## src/rtl/pipe_pkg.sv

```systemverilog
// Shared constants for the MIPS inter-stage pipeline registers:
// control FSM encoding, per-stage bundle widths and the all-zero NOP bundle.
package pipe_pkg;

  localparam logic [1:0] ST_EMPTY = 2'd0;
  localparam logic [1:0] ST_ONE   = 2'd1;
  localparam logic [1:0] ST_TWO   = 2'd2;

  localparam int IFID_W  = 64;
  localparam int IDEX_W  = 158;
  localparam int EXMEM_W = 107;
  localparam int MEMWB_W = 71;

  // All-zero bundle decodes as a NOP in every stage
  localparam logic [IDEX_W-1:0] PIPE_NOP = '0;

endpackage

```

## src/rtl/pipe_entry_reg.sv

```systemverilog
// One payload slot: async clear on reset, sync clear beats load enable so a
// killed or vacated slot always returns to the all-zero NOP bundle.
module pipe_entry_reg #(
  parameter int WIDTH = 8
) (
  input  logic             clk,
  input  logic             reset,
  input  logic             clr,
  input  logic             en,
  input  logic [WIDTH-1:0] d,
  output logic [WIDTH-1:0] q
);

  always_ff @(posedge clk or posedge reset) begin
    if (reset)    q <= '0;
    else if (clr) q <= '0;
    else if (en)  q <= d;
  end

endmodule

```

## src/rtl/pipe_stage_reg.sv

```systemverilog
// Inter-stage pipeline register with valid/ready handshake, optional skid
// entry, stall (hold) / flush (bubble) controls and a saturating bubble counter.
module pipe_stage_reg
  import pipe_pkg::*;
#(
  parameter int WIDTH = IDEX_W,
  parameter int SKID  = 1,
  parameter int CNT_W = 16
) (
  input  logic             clk,
  input  logic             reset,
  input  logic             in_valid,
  output logic             in_ready,
  input  logic [WIDTH-1:0] in_data,
  input  logic             stall,
  input  logic             flush,
  output logic             out_valid,
  input  logic             out_ready,
  output logic [WIDTH-1:0] out_data,
  output logic [1:0]       occupancy,
  output logic [CNT_W-1:0] bubble_cnt
);

  logic [1:0]       state_q, state_d;
  logic             rdy_q;
  logic             take, give;
  logic             main_en, main_clr, skid_en, skid_clr;
  logic [WIDTH-1:0] main_d, main_q, skid_q;
  logic [CNT_W-1:0] cnt_q;

  assign out_valid = (state_q != ST_EMPTY);
  assign give      = out_valid & out_ready & ~stall;
  assign take      = in_valid & in_ready;

  // rdy_q is low during reset, so in_ready only rises on the first edge after release
  generate
    if (SKID != 0) begin : g_rdy_reg
      assign in_ready = rdy_q;
    end else begin : g_rdy_comb
      assign in_ready = rdy_q & (~out_valid | give);
    end
  endgenerate

  always_comb begin
    state_d = state_q;
    case (state_q)
      ST_EMPTY: if (take) state_d = ST_ONE;
      ST_ONE: begin
        if (take && !give && SKID != 0) state_d = ST_TWO;
        else if (give && !take)         state_d = ST_EMPTY;
      end
      ST_TWO:   if (give) state_d = ST_ONE;
      default:  state_d = ST_EMPTY;
    endcase
    if (flush) state_d = ST_EMPTY;
  end

  always_ff @(posedge clk or posedge reset) begin
    if (reset) begin
      state_q <= ST_EMPTY;
      rdy_q   <= 1'b0;
    end else begin
      state_q <= state_d;
      rdy_q   <= (state_d != ST_TWO);
    end
  end

  // Main reloads from input when empty or draining-and-refilling, from skid when TWO drains
  assign main_en  = (take & ((state_q == ST_EMPTY) | ((state_q == ST_ONE) & give)))
                  | ((state_q == ST_TWO) & give);
  assign main_d   = (state_q == ST_TWO) ? skid_q : in_data;
  assign main_clr = flush | (state_d == ST_EMPTY);
  assign skid_en  = (state_q == ST_ONE) & take & ~give;
  assign skid_clr = flush | ((state_q == ST_TWO) & give);

  pipe_entry_reg #(.WIDTH(WIDTH)) u_main (
    .clk(clk), .reset(reset), .clr(main_clr), .en(main_en), .d(main_d), .q(main_q)
  );

  generate
    if (SKID != 0) begin : g_skid
      pipe_entry_reg #(.WIDTH(WIDTH)) u_skid (
        .clk(clk), .reset(reset), .clr(skid_clr), .en(skid_en), .d(in_data), .q(skid_q)
      );
    end else begin : g_noskid
      assign skid_q = '0;
    end
  endgenerate

  always_ff @(posedge clk or posedge reset) begin
    if (reset) cnt_q <= '0;
    else if (~out_valid & out_ready & ~stall & ~flush & (cnt_q != {CNT_W{1'b1}}))
      cnt_q <= cnt_q + 1'b1;
  end

  assign out_data   = out_valid ? main_q : '0;
  assign occupancy  = state_q;
  assign bubble_cnt = cnt_q;

endmodule

```

## config.mk

```make
export PLATFORM = asap7
export DESIGN_NAME = pipe_stage_reg
export DESIGN_NICKNAME = d
export VERILOG_FILES = /design/src/rtl/pipe_pkg.sv /design/src/rtl/pipe_entry_reg.sv /design/src/rtl/pipe_stage_reg.sv
export SDC_FILE = /design/constraint.sdc
export NUM_CORES = 1
export LEC_CHECK = 0
export BUFFER_PORTS_ARGS = -buffer_cell BUFx2_ASAP7_75t_R
export CORE_ASPECT_RATIO = 0.6
export CORE_UTILIZATION = 55
export CORNER = BC
export CTS_BUF_LIST = BUFx8_ASAP7_75t_R
export DETAILED_ROUTE_END_ITERATION = 16
export GPL_TIMING_DRIVEN = 0
export PLACE_DENSITY_LB_ADDON = 0.1
export SYNTH_ARGS = -nofsm -noshare
export SYNTH_HDL_FRONTEND = slang
export SYNTH_SLANG_ARGS = --single-unit
```

## constraint.sdc

```tcl
# times in ps, capacitances in fF
create_clock -name clk -period 770 [get_ports clk]
set_input_delay 77 -clock clk [delete_from_list [all_inputs] [get_ports clk]]
set_output_delay 77 -clock clk [all_outputs]
set_load 2 [all_outputs]
```

# Yosys cells after proc, flatten, opt, wreduce, memory -nomap -nowiden
# Cells that the tools add are included.
[word_totals]
inputBits = 164
ff_bits = 335
[classes]
mux = 12
eq_ne = 4
add_sub_neg = 1
n_reduce_logical = 9
bitwise = 20
[ops]
columns = ["op", "n"]
rows = [
  ["two-way mux 158 bit", 6],
  ["adder 16 x 1 -> 16 bit (second input constant)", 1],
  ["!= test 16 bit (second input constant)", 1],
  ["AND 1 bit", 12],
  ["two-way mux 2 bit", 5],
  ["one-hot mux 2 bit (3 select lines)", 1],
  ["nonzero test 2 bit", 3],
  ["zero test 2 bit", 2],
  ["NOT 1 bit", 4],
  ["OR 1 bit", 4],
  ["== test 2 x 1 -> 1 bit (second input constant)", 1],
  ["== test 2 bit (second input constant)", 1],
  ["logical AND 1 bit", 2],
  ["zero test 1 bit", 2],
  ["!= test 2 bit (second input constant)", 1],
]

# Logic depth before layout (Yosys ltp)
# Gate-level depths: netlist of run 1.
[depth]
depth_word = 11
mapped_depth = 9

# Cells and area by module
# Synthesis of run 1 repeated with hierarchy kept, for this count alone.
[unflattened]
hier_cells = 2348
hier_area_um2 = 301.354
[modules_own_cells]
columns = ["module", "cells_each", "n_inst", "area_per_inst_um2", "seq_area_each_um2"]
rows = [
  ["pipe_entry_reg", 845, 2, 119.235, 59.895],
  ["pipe_stage_reg", 658, 1, 62.884, 7.203],
]

# Worst setup path before layout of run 1
# Ideal clock, no wire load.
[synth_path]
path_kind = "input to register"
startpoint = "input port flush"
endpoint = "register cnt_q[6] (netlist: bubble_cnt[6])"
arrival_time_ps = 214.9
setup_time_ps = 14.7
required_ps = 755.3
slack_ps = 540.4
n_path_buf = 2
path_stages = 7
cell_sequence = "BUFx2 > INVx1 > AND4x1 > OAI21x1 > BUFx6f > OR4x1 > XNOR2x2"
[synth_between]
elab_chain_len = 3
[synth_rtl]
columns = ["item", "line_no", "source"]
rows = [
  ["from (decl)", "pipe_stage_reg.sv:16", "input logic flush,"],
  ["NOT 1 bit", "pipe_stage_reg.sv:92", "else if (~out_valid & out_ready & ~stall & ~flush & (cnt_q != {CNT_W{1'b1}}))"],
  ["AND 1 bit (2 in a row)", "pipe_stage_reg.sv:92", ""],
  ["to (signal assigned)", "pipe_stage_reg.sv:93", "cnt_q <= cnt_q + 1'b1;"],
  ["to (decl)", "pipe_stage_reg.sv:29", "logic [CNT_W-1:0] cnt_q;"],
]
# Every way passes these cells.
# A chain may end at the register's enable or synchronous reset.

# Worst setup path after layout of run 1
[layout_path]
startpoint = "register state_q[1] (netlist: occupancy[1])"
endpoint = "output port out_data[65]"
[layout_between]
elab_chain_len = 2
[layout_rtl]
columns = ["item", "line_no", "source"]
rows = [
  ["from (decl)", "pipe_stage_reg.sv:24", "logic [1:0] state_q, state_d;"],
  ["from (signal assigned)", "pipe_stage_reg.sv:63", "state_q <= state_d;"],
  ["nonzero test 2 bit", "pipe_stage_reg.sv:31", "assign out_valid = (state_q != ST_EMPTY);"],
  ["two-way mux 158 bit", "pipe_stage_reg.sv:96", "assign out_data = out_valid ? main_q : '0;"],
  ["to (decl)", "pipe_stage_reg.sv:19", "output logic [WIDTH-1:0] out_data,"],
]
# Every way passes these cells.

==> flow_summary.toml, run 1 <==
[logic_synthesis]
synthAdderAreaFrac = 0
yosys.area.top_type_share = 0.510
syn_area_per_cell_um2 = 0.148
synth_cells = 1685
synth-simple-area-share = 0.181
yosysSeqAreaShare = 0.510
ys_types = 30
yosysWarningCount = 1
synth-xor-area-share = 0.00778
netlist_area_um2 = 249
synth-async-reset-ratio = 1.00
synth_comb_area_leader = "compound AO/OA/AOI/OAI gates"
synth_ff_type = "DFFASRHQNx1"
synth_compound_area_frac = 0.218
synth_largest_area_cell = "DFFASRHQNx1"
synth-seq-cells = 335
yosys-top-cells-area = "DFFASRHQNx1 (51%), AO22x1 (7.8%), OA211x2 (7.4%)"

[die]
io_pins = 342
start_util = 0.561
die_y_um = 18.5
die_area_um2 = 545
rows = 60
coreArea_um2 = 444
dieWidth_um = 29.5

[clock_network]
cts_max_level = 2
ctsHoldBuffers = 0
cts_sinks = 335
cts_tree = "built"
cts_buffers = 37
post_cts.repair.setup_buffers = 0
clock_latency_ps = 62
post_cts_resized = 0
cts_root_buffer = "BUFx8"
clkTransAtPathRegs_ps = 13
cts_buffer_depth = 3

[drt]
drc = 0
drtIter0Drc = 496
via_count = 19300
viasPerCell = 7.50
wl_per_cell_um = 2.43
drt_wl_total_um = 6260
detail-route-antenna-nets = 0
firstDrtPassIters = 4

[flow_run]
cap_violations = 0

[power_and_ir_drop]
fin_total_pwr_w = 0.00139
leakage_nw = 137
peakVddDrop_mv = 3.19
power.density_mw_per_mm2 = 4590

[sta]
rsz0062_at_grt = "no"
setup_slack_ps = 435
tns_ps = 0
min_period_ps = 335
skew_ps = 3.75
setup_viol = 0
slew_headroom = 0.475
maxSlewViolCount = 0
max_freq_ghz = 2.98
finalHoldViolations = 0
fin_crit_sh = 0.436
worstMarginPinSlew_ps = 168

[critical_path]
cp_max_fo = 10
setup.worst_path.start = "occupancy[1]"
path_class = "reg2out"
endpoint = "out_data[65]"
r2r_slack_ps = 517
cp.arrival_ps = 259
start_kind = "flip-flop"
rr_endpoint = "u_main.q[24]"
cp.required_ps = 693
rr_startpoint = "occupancy[1]"
worstRegToRegCells = 8
end_kind = "primary output"

[global_routing]
grt_use_total = 0.135
grt_pass1_wl_um = 9450
grt_start_max_net_pins = 63
grt_remaining_overflow = 0
grt_pass1_vias = 17300

[finish]
nets = 2567
drive_gt1_frac = 0.309
instances_no_fill = 2578
areaGrowthSynthToFinish_pct = 22.1
n_antenna_cell = 0
fin_area_um2 = 304

[placed_design]
dp_slack_ps = 501
place_inst = 2515
placedInstanceArea_um2 = 295
hpwlAfterDp_um = 4620
place.gp.congestion = 0.587
io_buffers = 340

[status]
outcome = "complete, no violations"

[hold_path]
hold_path_class = "in2reg"
## cells in the mapped netlist (2+ instances only)
library cell and count:
DFFASRHQNx1 335, INVx1 181, NAND2x1 160, NOR2x1 159
OA211x2 159, AND3x1 158, AO21x1 158, AO22x1 148
BUFx2 130, BUFx3 14, BUFx6f 12, OR3x1 12
XNOR2x2 11, AO22x2 10, OR4x1 9, AND2x2 6
OAI21x1 6, OA21x2 3, AND2x4 2, AND4x1 2
## registers in the layout (all words and copies together) (netlist names)
register         count
bubble_cnt          16
g_skid.u_skid.q    158
in_ready             1
occupancy            2
u_main.q           158
## layout make-up
class,count,area [um2]
tap,151,4.40
tie,335,14.7
timing repair buffer,345,26.4
clock inverter,14,0.948
buffer,157,12.6
sequential,335,127
clock buffer,49,8.57
inverter,183,8.08
fill,2461,140
multi-input combinational,1009,102
## kinds of logic (layout without fill, tap and decap cells)
group | Yosys count | after routing
other cells | 1 | 335
compound gates | 485 | 485
buf+inv | 340 | 748
flops | 335 | 335
simple gates | 512 | 512
xor+xnor | 12 | 12
## routing by layer
layer | GRT usage | vias to the layer above | routed length [um]
M1 | - | 6835 | -
M2 | 0.333 | 10500 | 2180
M3 | 0.250 | 1658 | 2830
M4 | 0.0371 | 356 | 808
M5 | 0.0526 | 2 | 429
M6 | 0 | 0 | 0
M7 | 0 | - | 0
## cell usage in the layout, fill, tap and decap left out, drive strengths merged, types with 3 or more instances in the layout
master,count
OA211,159
AND2,8
AO21,158
AO22,158
XNOR2,12
OA21,3
OR4,10
NOR2,159
OAI21,6
TIEHI,335
OR3,12
AND3,158
BUF,551
DFFASRHQN,335
INV,196
NAND2,160
## power breakdown
part | switching [W] | internal (W) | total (W)
clock | 0.000234 | 0.000292 | 0.000526
sequential | 0.0000367 | 0.000469 | 0.000506
combinational | 0.000213 | 0.000149 | 0.000362
## through the flow
| stage | utilization | hold slack [ps] |
|---|---|---|
| 2_1_floorplan | - | 37.6 |
| 3_3_place_gp | 0.659 | 39.1 |
| 3_5_place_dp | 0.663 | 40.0 |
| 4_1_cts | 0.684 | 22.0 |
| 5_1_grt | 0.684 | 22.1 |
| 6_report | 0.684 | 25.9 |
## worst min path at each step
stage          depth (start not counted)           start             endpoint  slack [ps]
2_1_floorplan                          1  bubble_cnt[15]       bubble_cnt[15]          38
3_3_place_gp                           1  bubble_cnt[15]       bubble_cnt[15]          39
3_5_place_dp                           1  bubble_cnt[15]       bubble_cnt[15]          40
4_1_cts                                2     in_data[50]  g_skid.u_skid.q[50]          22
5_1_grt                                2     in_data[68]  g_skid.u_skid.q[68]          22
6_report                               2     in_data[50]  g_skid.u_skid.q[50]          26
## worst max-delay path: stages (launching register included)
cell	delay, ps
DFFASRHQNx1	57
AND2x4	28
BUFx2	30
BUFx2	37
NOR2x1	17
BUFx2	19
No activity file was read; power rests on OpenSTA's default activity.
==> inputs of run 2 (changes only) <==
--- a/config.mk
+++ b/config.mk
@@ -5,9 +5,10 @@
 export SDC_FILE = /design/constraint.sdc
 export NUM_CORES = 1
 export LEC_CHECK = 0
+export ABC_AREA = 1
 export BUFFER_PORTS_ARGS = -buffer_cell BUFx2_ASAP7_75t_R
 export CORE_ASPECT_RATIO = 0.6
-export CORE_UTILIZATION = 55
+export CORE_UTILIZATION = 54
 export CORNER = BC
 export CTS_BUF_LIST = BUFx8_ASAP7_75t_R
 export DETAILED_ROUTE_END_ITERATION = 16
==> constraint.sdc (replaced) <==
# times in ps, capacitances in fF
create_clock -name clk -period 280 [get_ports clk]
set_input_delay 28 -clock clk [delete_from_list [all_inputs] [get_ports clk]]
set_output_delay 28 -clock clk [all_outputs]
set_load 2 [all_outputs]
==> run 2 against run 1 <==
- core utilization increased by 1.8 points
- worst hold slack got worse by 23 ps
- final cell count increased by 28%
- combinational power increased to 3.5 times the previous value
- critical path depth increased by 6
- register-to-register slack got worse by 500 ps
- via count increased by 13%
- largest power group unchanged
==> flow_summary.toml, run 2 <==
[status]
outcome = "complete, no violations"

[clock_network]
cts_buffers = 38
cts_buffer_depth = 3
cts_tree = "built"
cts_root_buffer = "BUFx8"
clock_latency_ps = 64
cts_max_level = 2
cts_sinks = 335
clkTransAtPathRegs_ps = 13

[logic_synthesis]
netlist_area_um2 = 280
synth-seq-cells = 335
synth_cells = 2023
synth_ff_type = "DFFASRHQNx1"
yosys.area.top_type_share = 0.453
ys_types = 28
synth_largest_area_cell = "DFFASRHQNx1"
yosys-top-cells-area = "DFFASRHQNx1 (45%), OA21x2 (12%), NAND2x1 (11%)"
yosysSeqAreaShare = 0.453
yosys.cell_count.top_type = "INVx1"
synth_commonest_cells = "INVx1 (350), NAND2x1 (337), DFFASRHQNx1 (335)"
yosysWarningCount = 1
synth-async-reset-ratio = 1.00
syn_area_per_cell_um2 = 0.139

[drt]
detail-route-antenna-nets = 0
viasPerCell = 6.63
wl_per_cell_um = 2.05
drtIter0Drc = 441
drt_wl_total_um = 6740
drc = 0
firstDrtPassIters = 4
via_count = 21800

[sta]
fin_crit_sh = 0.952
slew_headroom = 0.211
worstMarginPinSlew_ps = 253
skew_ps = 4.34
maxSlewViolCount = 0
max_freq_ghz = 3.75
rsz0062_at_grt = "no"
setup_viol = 0
min_period_ps = 267
finalHoldViolations = 0

[placed_design]
io_buffers = 341
placedInstanceArea_um2 = 326
place.gp.congestion = 0.600
hpwlAfterDp_um = 4700

[die]
die_y_um = 19.7
start_util = 0.544
rows = 65
coreArea_um2 = 516
io_pins = 342
dieWidth_um = 31.4
die_area_um2 = 617

[finish]
layout_commonest_cell = "BUFx2"
drive_gt1_frac = 0.485
fin_util = 0.702
nets = 3269
fin_area_um2 = 362
final_cell_mix = "BUFx2 (806), INVx1 (360), NAND2x1 (336)"
areaGrowthSynthToFinish_pct = 29.1
n_antenna_cell = 0

[power_and_ir_drop]
peakVddDrop_mv = 4.40
power.density_mw_per_mm2 = 10900
leakage_nw = 181

[global_routing]
grt_start_max_net_pins = 120
grt_pass1_wl_um = 10500
grt_remaining_overflow = 0
grt_use_total = 0.131
grt_pass1_vias = 20700

[critical_path]
path_class = "reg2reg"
cp_max_fo = 10
end_kind = "flip-flop"
cp.required_ps = 328
start_kind = "flip-flop"
cp.arrival_ps = 315

[hold_path]
hold_path_class = "in2reg"

[flow_run]
cap_violations = 0
## run 2: cell types whose count changed after synthesis, moves of 12 or more
| cell | previous run | this run |
|---|---|---|
| OA21x2 | 3 | 316 |
| NAND2x1 | 160 | 337 |
| INVx1 | 181 | 350 |
| OA211x2 | 159 | 1 |
| AO21x1 | 158 | 1 |
| AND2x2 | 6 | 162 |
| AND3x1 | 158 | 2 |
| NOR2x2 | 0 | 120 |
| NOR2x1 | 159 | 50 |
| BUFx2 | 130 | 114 |
| AOI21x1 | 1 | 15 |
| BUFx12f | 0 | 12 |
## run 2: final cells by class
cell class / count / area [um2]
Buffer: 142 / 13.0
Clock buffer: 49 / 8.57
Fill cell: 2697 / 153
Inverter: 352 / 15.5
Timing Repair Buffer: 708 / 52.9
Tie cell: 335 / 14.7
Tap cell: 163 / 4.75
Sequential cell: 335 / 127
Multi-Input combinational cell: 1193 / 125
Clock inverter: 14 / 0.671
## run 2: cells by family (layout without fill, tap and decap cells)
kind of cell    count (synthesis)  in the layout  synth area share
simple gates                  686            686             0.241
compound gates                496            496             0.198
buf+inv                       494           1265             0.101
flops                         335            335             0.453
xor+xnor                       11             11           0.00629
other cells                     1            335          0.000156
## run 2: worst max-delay path, cell delays in order (launching register included)
cell	delay, ps
DFFASRHQNx1	49
BUFx3	20
INVx2	7
OR4x1	27
NAND2x1	14
AND3x1	20
BUFx3	15
AOI21x1	15
BUFx10	25
BUFx3	21
BUFx12f	21
NOR2x2	8
## run 2: worst paths after layout
check	from	to	slack (ps)	depth (start not counted)
max	occupancy[1]	u_main.q[71]	13	11
min	in_data[58]	g_skid.u_skid.q[58]	3	4
max reg2reg	occupancy[1]	u_main.q[71]	13	11
min reg2reg	bubble_cnt[2]	bubble_cnt[2]	40	1
max in group asynchronous	reset	bubble_cnt[15]	116	7
min in group asynchronous	reset	u_main.q[83]	14	5
## run 2: what timing repair did
| action | in CTS | in global routing |
|---|---|---|
| hold buffers | 352 | 0 |
| pin swaps | 0 | 1 |
| resized for setup | 2 | 4 |
| gates cloned | 0 | 1 |
| setup endpoints to repair | 110 | 27 |
| setup buffers | 1 | 10 |
| endpoints found under the hold margin | 212 | 0 |
## run 2: where the power goes
group | internal, W | leakage, nW | total, W | switching (W)
Combinational | 0.000560 | 139 | 0.00126 | 0.000703
Sequential | 0.00121 | 34.0 | 0.00126 | 0.0000488
Clock | 0.000800 | 7.75 | 0.00144 | 0.000645
## run 2: layer usage
layer / routed length, um / part of all wire / up-vias / track usage
M6: 1 / 0.00015 / 0 / 0
M3: 3270 / 0.49 / 1520 / 0.266
M1: - / - / 8100 / -
M5: 393 / 0.058 / 4 / 0.0419
M2: 2390 / 0.35 / 11800 / 0.307
M7: 0 / 0 / - / 0
M4: 686 / 0.10 / 366 / 0.0266
## run 2: metrics by stage
step	setup slack [ps]	cells	hold slack (ps)	power, W	TNS (ps)
after floorplan	44.3	2357	31.7	0.00219	0
final	13.4	3291	3.41	0.00396	0
after global routing	3.58	3291	0.0621	0.00409	0
after CTS	2.69	3280	0.0581	0.00396	0
after global placement	-64.1	2861	39.6	0.00240	-12018
after detailed placement	15.4	2864	39.8	0.00241	0
